<file path="src/rtl/proc_core_param.sv">
// Multi-cycle accumulator-less register machine: fetch/decode/execute FSM over a
// synchronous instruction memory, with a small ALU, conditional jump and debug port.
module proc_core_param #(
    parameter int DATA_W = 16,
    parameter int NREG   = 16,
    parameter int PC_W   = 8
) (
    input  logic                    clk,
    input  logic                    rst,
    input  logic                    run,
    output logic [PC_W-1:0]         imem_addr,
    input  logic [DATA_W-1:0]       imem_data,
    input  logic [$clog2(NREG)-1:0] dbg_sel,
    output logic [DATA_W-1:0]       dbg_data,
    output logic                    done,
    output logic                    halted,
    output logic                    zero_flag,
    output logic                    carry_flag,
    output logic                    illegal
);
    localparam int RA_W = $clog2(NREG);
    localparam int IR_W = 4 + 2 * RA_W;

    localparam logic [3:0] OP_NOP  = 4'd0;
    localparam logic [3:0] OP_LDI  = 4'd1;
    localparam logic [3:0] OP_MOV  = 4'd2;
    localparam logic [3:0] OP_ADD  = 4'd3;
    localparam logic [3:0] OP_SUB  = 4'd4;
    localparam logic [3:0] OP_JZ   = 4'd5;
    localparam logic [3:0] OP_HALT = 4'd6;

    generate
        if (NREG < 2 || (1 << RA_W) != NREG) begin : g_bad_nreg
            $error("proc_core_param: NREG must be a power of two >= 2");
        end
        if (DATA_W < IR_W) begin : g_bad_width
            $error("proc_core_param: DATA_W must be >= 4 + 2*log2(NREG)");
        end
        if (PC_W > DATA_W) begin : g_bad_pc
            $error("proc_core_param: PC_W must not exceed DATA_W");
        end
    endgenerate

    typedef enum logic [2:0] {
        S_FETCH, S_WAIT, S_DECODE, S_FETCH2, S_WAIT2, S_EXEC, S_HALT
    } state_t;

    state_t                       state, state_nx;
    logic [PC_W-1:0]              pc, pc_nx;
    logic [IR_W-1:0]              ir;
    logic [DATA_W-1:0]            opnd;
    logic [NREG-1:0][DATA_W-1:0]  regs;
    logic                         stall_q;

    logic [3:0]                   op, dec_op;
    logic [RA_W-1:0]              rx, ry;
    logic [DATA_W-1:0]            a, b;
    logic [DATA_W:0]              sum, diff;

    assign op     = ir[IR_W-1 -: 4];
    assign rx     = ir[IR_W-5 -: RA_W];
    assign ry     = ir[IR_W-5-RA_W -: RA_W];
    assign dec_op = imem_data[DATA_W-1 -: 4];

    // Operands are read before any write this cycle, so rx==ry sees the old value.
    assign a    = regs[rx];
    assign b    = regs[ry];
    assign sum  = {1'b0, a} + {1'b0, b};
    assign diff = {1'b0, a} - {1'b0, b};

    assign dbg_data = regs[dbg_sel];

    always_comb begin
        state_nx = state;
        pc_nx    = pc;
        case (state)
            S_FETCH:  state_nx = S_WAIT;
            // Coming out of a stall the pending word is treated as lost.
            S_WAIT:   state_nx = stall_q ? S_FETCH : S_DECODE;
            S_DECODE: begin
                pc_nx    = pc + 1'b1;
                state_nx = (dec_op == OP_LDI || dec_op == OP_JZ) ? S_FETCH2 : S_EXEC;
            end
            S_FETCH2: state_nx = S_WAIT2;
            S_WAIT2: begin
                if (stall_q) begin
                    state_nx = S_FETCH2;
                end else begin
                    pc_nx    = pc + 1'b1;
                    state_nx = S_EXEC;
                end
            end
            S_EXEC: begin
                if (op == OP_JZ && a == '0)
                    pc_nx = opnd[PC_W-1:0];
                state_nx = (op == OP_HALT) ? S_HALT : S_FETCH;
            end
            S_HALT:   state_nx = S_HALT;
            default:  state_nx = S_FETCH;
        endcase
        if (!run) begin
            state_nx = state;
            pc_nx    = pc;
        end
    end

    always_ff @(posedge clk or posedge rst) begin
        if (rst) begin
            state      <= S_FETCH;
            pc         <= '0;
            imem_addr  <= '0;
            ir         <= '0;
            opnd       <= '0;
            regs       <= '0;
            stall_q    <= 1'b0;
            done       <= 1'b0;
            halted     <= 1'b0;
            zero_flag  <= 1'b0;
            carry_flag <= 1'b0;
            illegal    <= 1'b0;
        end else begin
            done    <= 1'b0;
            stall_q <= ~run;
            if (run) begin
                state <= state_nx;
                pc    <= pc_nx;
                // The address register is loaded on entry to a fetch state so the
                // memory word is available from the following cycle onward.
                if (state_nx == S_FETCH || state_nx == S_FETCH2)
                    imem_addr <= pc_nx;
                case (state)
                    S_DECODE: ir <= imem_data[DATA_W-1 -: IR_W];
                    S_WAIT2:  if (!stall_q) opnd <= imem_data;
                    S_EXEC: begin
                        done <= (op != OP_HALT);
                        case (op)
                            OP_NOP, OP_JZ: ;
                            OP_LDI: regs[rx] <= opnd;
                            OP_MOV: regs[rx] <= b;
                            OP_ADD: begin
                                regs[rx]   <= sum[DATA_W-1:0];
                                zero_flag  <= (sum[DATA_W-1:0] == '0);
                                carry_flag <= sum[DATA_W];
                            end
                            OP_SUB: begin
                                regs[rx]   <= diff[DATA_W-1:0];
                                zero_flag  <= (diff[DATA_W-1:0] == '0);
                                carry_flag <= diff[DATA_W];
                            end
                            OP_HALT: halted <= 1'b1;
                            default: illegal <= 1'b1;
                        endcase
                    end
                    default: ;
                endcase
            end
        end
    end
endmodule

</file>
<file path="config.mk">
export PLATFORM = asap7
export DESIGN_NAME = proc_core_param
export DESIGN_NICKNAME = d
export VERILOG_FILES = /design/src/rtl/proc_core_param.sv
export SDC_FILE = /design/constraint.sdc
export NUM_CORES = 2
export LEC_CHECK = 0
export CAP_MARGIN = 20
export CORE_UTILIZATION = 57
export CORNER = WC
export CTS_CLUSTER_SIZE = 10
export DETAILED_ROUTE_END_ITERATION = 16
export DONT_BUFFER_PORTS = 1
export GPL_TIMING_DRIVEN = 0
export PLACE_DENSITY = 0.75
export SYNTH_ARGS = -nofsm -noshare
export SYNTH_HDL_FRONTEND = slang
export SYNTH_SLANG_ARGS = --single-unit
</file>
<file path="constraint.sdc">
# times in ps, capacitances in fF
create_clock -name clk -period 2190 [get_ports clk]
set_input_delay 219 -clock clk [delete_from_list [all_inputs] [get_ports clk]]
set_output_delay 219 -clock clk [all_outputs]
set_load 0.5 [all_outputs]
</file>
After elaboration in Yosys (flattened, before gate mapping)
Cells that the tools add are included.
{ "classes": {"addsub": 3, "n_mul": 0, "n_div": 0, "order_cmp": 4, "eq_ne": 16, "shift": 0, "n_mux": 26, "bitwise": 3, "reduce_logical": 20} }
{ "ops": {"columns": ["operator", "count"], "rows": [
  ["256-bit bitwise mux", 4],
  ["256-bit one-hot mux with 4 select lines", 1],
  ["16-bit binary-select mux with 4-bit select", 3],
  ["16-bit demux with 4-bit select", 1],
  ["16-bit 2-to-1 mux", 4],
  ["16-bit zero test", 3],
  ["8-bit one-hot mux with 3 select lines", 1],
  ["3-bit one-hot mux with 7 select lines", 1],
  ["16-bit by 16-bit adder with 17-bit output", 1],
  ["16-bit by 16-bit subtractor with 17-bit output", 1],
  ["4-bit by 3-bit equality test with 1-bit output, second input constant", 4],
  ["8-bit 2-to-1 mux", 2],
  ["4-bit by 5-bit < comparator with 1-bit output, second input constant", 3],
  ["3-bit AND reduction", 5],
  ["3-bit 2-to-1 mux", 4],
  ["3-bit by 2-bit equality test with 1-bit output, second input constant", 3],
  ["3-bit equality test, second input constant", 3],
  ["8-bit by 1-bit adder with 8-bit output, second input constant", 1],
  ["4-bit by 1-bit equality test with 1-bit output, second input constant", 2],
  ["4-bit by 2-bit equality test with 1-bit output, second input constant", 2],
  ["7-bit OR reduction", 1],
  ["3-bit zero test", 2],
  ["4-bit by 1-bit greater-or-equal comparator with 1-bit output, second input constant", 1],
  ["4-bit zero test", 1],
  ["other kinds (11)", 18]
]} }
{ "totals": {"regBits": 309, "latch_bits": 0, "mem_bits_rw": 0, "romBits": 0, "input_bits": 23, "out_inout_bits": 29, "word_cells": 99, "mem_count": 0} }

Logic depth before layout (Yosys ltp)
{ "logic_depth": {"depth_word": 8, "mapped_depth": 23, "ltp_nobuf": 19} }

Least setup slack after synthesis
OpenSTA, ideal clock, no wires.
{ "synth_path": {"path_type": "register -> register", "start": "register ir[0]", "end": "register zero_flag", "setup_ps": 34.0, "arrival_time_ps": 1164.5, "required_time_ps": 2156.0, "path_slack_ps": 991.4, "stages_incl_launch_ff": 24, "path_buffers": 4, "period_less_slack_ps": 1198.6, "cell_sequence": "DFFASRHQNx1 BUFx12f BUFx12f BUFx2 BUFx2 AND2x2 AO21x1 AO22x1 OR3x1 AO21x1 NAND2x1 OR2x2 OA21x2 NOR2x1 AO21x1 MAJx2 MAJx2 FAx1 AND4x1 AND4x1 AND5x1 AND5x1 AND5x1 OR3x1"} }
{ "synth_between": {"elab_chain_len": 5, "word_cells_on_any_way": 7, "classes_between": "add/sub: 2; mux: 3; reduce/logical: 2"} }
{ "synth_lines": {"columns": ["item", "line_no", "text"], "rows": [
  ["start: declaration", "50", "logic [IR_W-1:0] ir;"],
  ["start signal: assignment", "132", "S_DECODE: ir <= imem_data[DATA_W-1 -: IR_W];"],
  ["16-bit binary-select mux with 4-bit select *", "67", "assign b = regs[ry];"],
  ["16-bit 2-to-1 mux (implied by the code) *", "67", null],
  ["16-bit by 16-bit subtractor with 17-bit output / 16-bit by 16-bit adder with 17-bit output (equally long branches)", "69, 68", null],
  ["16-bit zero test (on tied branches)", "147, 142", null],
  ["1-bit one-hot mux with 2 select lines *", "136", "case (op)"],
  ["end signal: assignment", "142", "zero_flag <= (sum[DATA_W-1:0] == '0);"],
  ["end signal: assignment", "147", "zero_flag <= (diff[DATA_W-1:0] == '0);"],
  ["end: declaration", "17", "output logic zero_flag,"]
]} }
Mark *: on every way between the ends. The rest lies on a longest branch, timed or not. The select of a mux whose other input is x is not followed.
A chain may end at the register's enable or synchronous reset.

Final worst setup path
{ "layout_path": {"start": "register ir[2]", "end": "register zero_flag"} }
The elaborated chain is that of the path after synthesis.

==> results.py <==
metrics = {
    "finish": {
        "layout_commonest_cell": "AO21x1",
        "antennaDiodeCount": 0,
        "final_util_pct": 61.25,
        "final_cell_count_no_fill": 5157,
        "final_cell_mix": "663 x AO21x1, 569 x OA211x2, 495 x NAND2x1",
        "area_growth_syn_to_layout_pct": 6.882,
        "drive_above_1_share_pct": 39.25,
        "filler_cell_count": 5404,
        "final_nets": 4902,
    },
    "cts": {
        "post_cts_resized": 0,
        "cts_root_buf": "BUFx8",
        "cts_buffers": 36,
        "cts_setup_buffers": 0,
        "clk_pin_slew_ps": 16,
        "clk_latency_ps": 138,
        "htreeDepth": 2,
        "cts.sinks": 309,
        "cts_buffer_depth": 3,
        "hold_buffers": 0,
        "cts_tree": "built",
    },
    "logic_synthesis": {
        "synth-seq-cells": 309,
        "yosysSeqAreaShare_pct": 22.31,
        "synth_area_um2": 525.0,
        "ys_async_sr_fraction_pct": 100.0,
        "synth_ff_type": "DFFASRHQNx1",
        "avgSynthCellArea_um2": 0.1161,
        "yosysWarnings": 1,
        "synthCells": 4520,
        "synthDistinctLibCells": 49,
    },
    "setup_path": {
        "worstPathArrival_ps": 1634,
        "reg2regPathDepth": 20,
        "crit_type": "register to register",
        "start_kind": "register",
        "critPathCaptureType": "register",
        "cp.required_ps": 2288,
        "path_max_fanout": 10,
    },
    "sta": {
        "finalSetupViolCount": 0,
        "slew_headroom_pct": 28.38,
        "rsz0062_at_grt": "false",
        "fin_crit_ps": 1536,
        "worst_pin_slew_ps": 229.2,
        "timing.fmax_mhz": 651.1,
        "slew_violations": 0,
        "hold_viol": 0,
        "setup_tns_ps": 0,
        "setup_ws_ps": 654.2,
        "fin_worst_skew_ps": 12.20,
        "period_share_pct": 70.13,
    },
    "floorplanning": {
        "num_rows": 112,
        "die_w_um": 32.35,
        "core_area_um2": 916.1,
        "die_y_um": 32.35,
        "io_pins": 52,
        "fp.dieArea_mm2": 0.001046,
        "start_util_pct": 57.31,
    },
    "drt": {
        "ant_nets": 0,
        "routed_wl_um": 25980,
        "wl_per_cell_um": 5.037,
        "viasPerCell": 11.01,
        "dr.pass1.iters": 5,
        "vias": 56790,
        "drc": 0,
        "drtIter0Drc": 2630,
    },
    "placed_design": {
        "globalplace.congestion": 0.8512,
        "io_buffers": 0,
        "dp_slack_ps": 737.1,
        "hpwl_um": 20420,
        "dp.cells": 5119,
    },
    "grt": {
        "grt-ovfl-total": 0,
        "grt_pass1_vias": 45130,
        "grt_first_pass_wirelength_um": 33470,
        "grt_max_degree": 39,
        "grt_usage_pct": 28.37,
    },
    "pwr": {
        "p_per_area_mw_per_mm2": 738.8,
        "p_total_uw": 414.6,
        "ir_drop_uv": 455.2,
        "leakage_nw": 7187,
    },
    "flow_run": {
        "drv_cap": 0,
    },
    "run_status": {
        "outcome": "finished, final reports clean",
    },
    "hold_path": {
        "min_path_type": "input port to async pin",
    },
}
final timing paths:
check                       start  slack [ps]        end
setup / recovery            ir[2]         654  zero_flag
hold / removal                rst          62  regs[206]
setup reg to reg            ir[2]         654  zero_flag
hold reg to reg            halted          81     halted
max in group asynchronous     rst        1829   regs[66]
min in group clk           halted          81     halted
state kept, by name (all words and copies together) (netlist names), 3 cells and up:
signal and flops:
state 3, opnd 16, pc 8, ir 12, regs 256, imem_addr 8
per-stage QoR:
step / hold WS [ps] / area [µm²]
6_report: 62.25 / 561.1
5_1_grt: 57.41 / 561.1
4_1_cts: 59.24 / 561.1
3_5_place_dp: 81.01 / 549.9
3_3_place_gp: 80.71 / 546.7
2_1_floorplan: 77.59 / 538.5
routing by layer:
layer / up-vias / global-route usage (%) / wire [µm]
M1: 16940 / - / -
M2: 28340 / 52.33 / 5578
M3: 8709 / 50.61 / 10570
M4: 2345 / 19.68 / 6327
M5: 419 / 19.04 / 3045
M6: 41 / 0.2315 / 402
M7: - / 0.1866 / 54
critical path, stage by stage, from the launching register on:
cell and delay (ps):
DFFASRHQNx1 132, BUFx2 80, NOR2x1 100, BUFx3 89, AO22x1 75, OR3x1 73
NAND2x1 96, MAJx2 71, AND3x1 39, OA21x2 45, NOR2x1 21, AO21x1 38
MAJx2 45, MAJx2 47, FAx1 149, AND4x1 94, AND4x1 51, AND5x1 75
AND5x1 66, AND5x1 64, OR3x1 32
cell families (layout without fill, tap and decap cells):
| family | Yosys count | after routing | synth area share, % |
|---|---|---|---|
| compound gates | 2023 | 2023 | 42.83 |
| simple gates | 1333 | 1333 | 22.89 |
| buf+inv | 779 | 827 | 9.784 |
| flops | 309 | 309 | 22.31 |
| xor+xnor | 47 | 47 | 1.436 |
| fa+ha+maj | 28 | 28 | 0.7415 |
| other cells | 1 | 309 | 0.008331 |
where the power goes:
group	internal, mW	leakage (nW)	switching (mW)
combinational	0.0547	6180	0.113
sequential	0.0943	761	0.00146
clock	0.0843	244	0.0594
total	0.233	7190	0.174
final cells by class:
class	instances	area (µm²)	share of cell area, %
buffer	504	39.29	7.003
sequential	309	117.1	20.88
tap	281	8.194	1.460
multi-input combinational	3431	356.5	63.52
timing repair buffer	10	3.208	0.5716
tie	309	13.52	2.409
clock buffer	38	11.21	1.998
inverter	275	12.12	2.159
cells in the mapped netlist (all sizes together), types with 11 or more instances:
library cell	n	area share (%)
OR4	37	0.72
OR5	27	0.60
NOR2	73	1.2
OA33	28	0.78
OAI21	21	0.47
NOR3	12	0.37
AND5	11	0.24
AOI221	22	0.86
AND2	165	2.7
AND3	171	2.9
AND4	24	0.47
DFFASRHQN	309	22
AO21	663	11
AOI21	99	2.2
BUF	504	7.5
OA211	569	13
NAND2	495	8.2
INV	275	2.3
OA31	27	1.1
AO22	27	0.67
MAJ	25	0.62
XNOR2	40	1.2
AO221	50	1.4
OA22	72	2.0
OR3	233	3.9
OR2	78	1.3
OA21	333	6.5
AO32	22	0.49
AOI22	70	1.9
No activity file was read; power rests on OpenSTA's default activity.
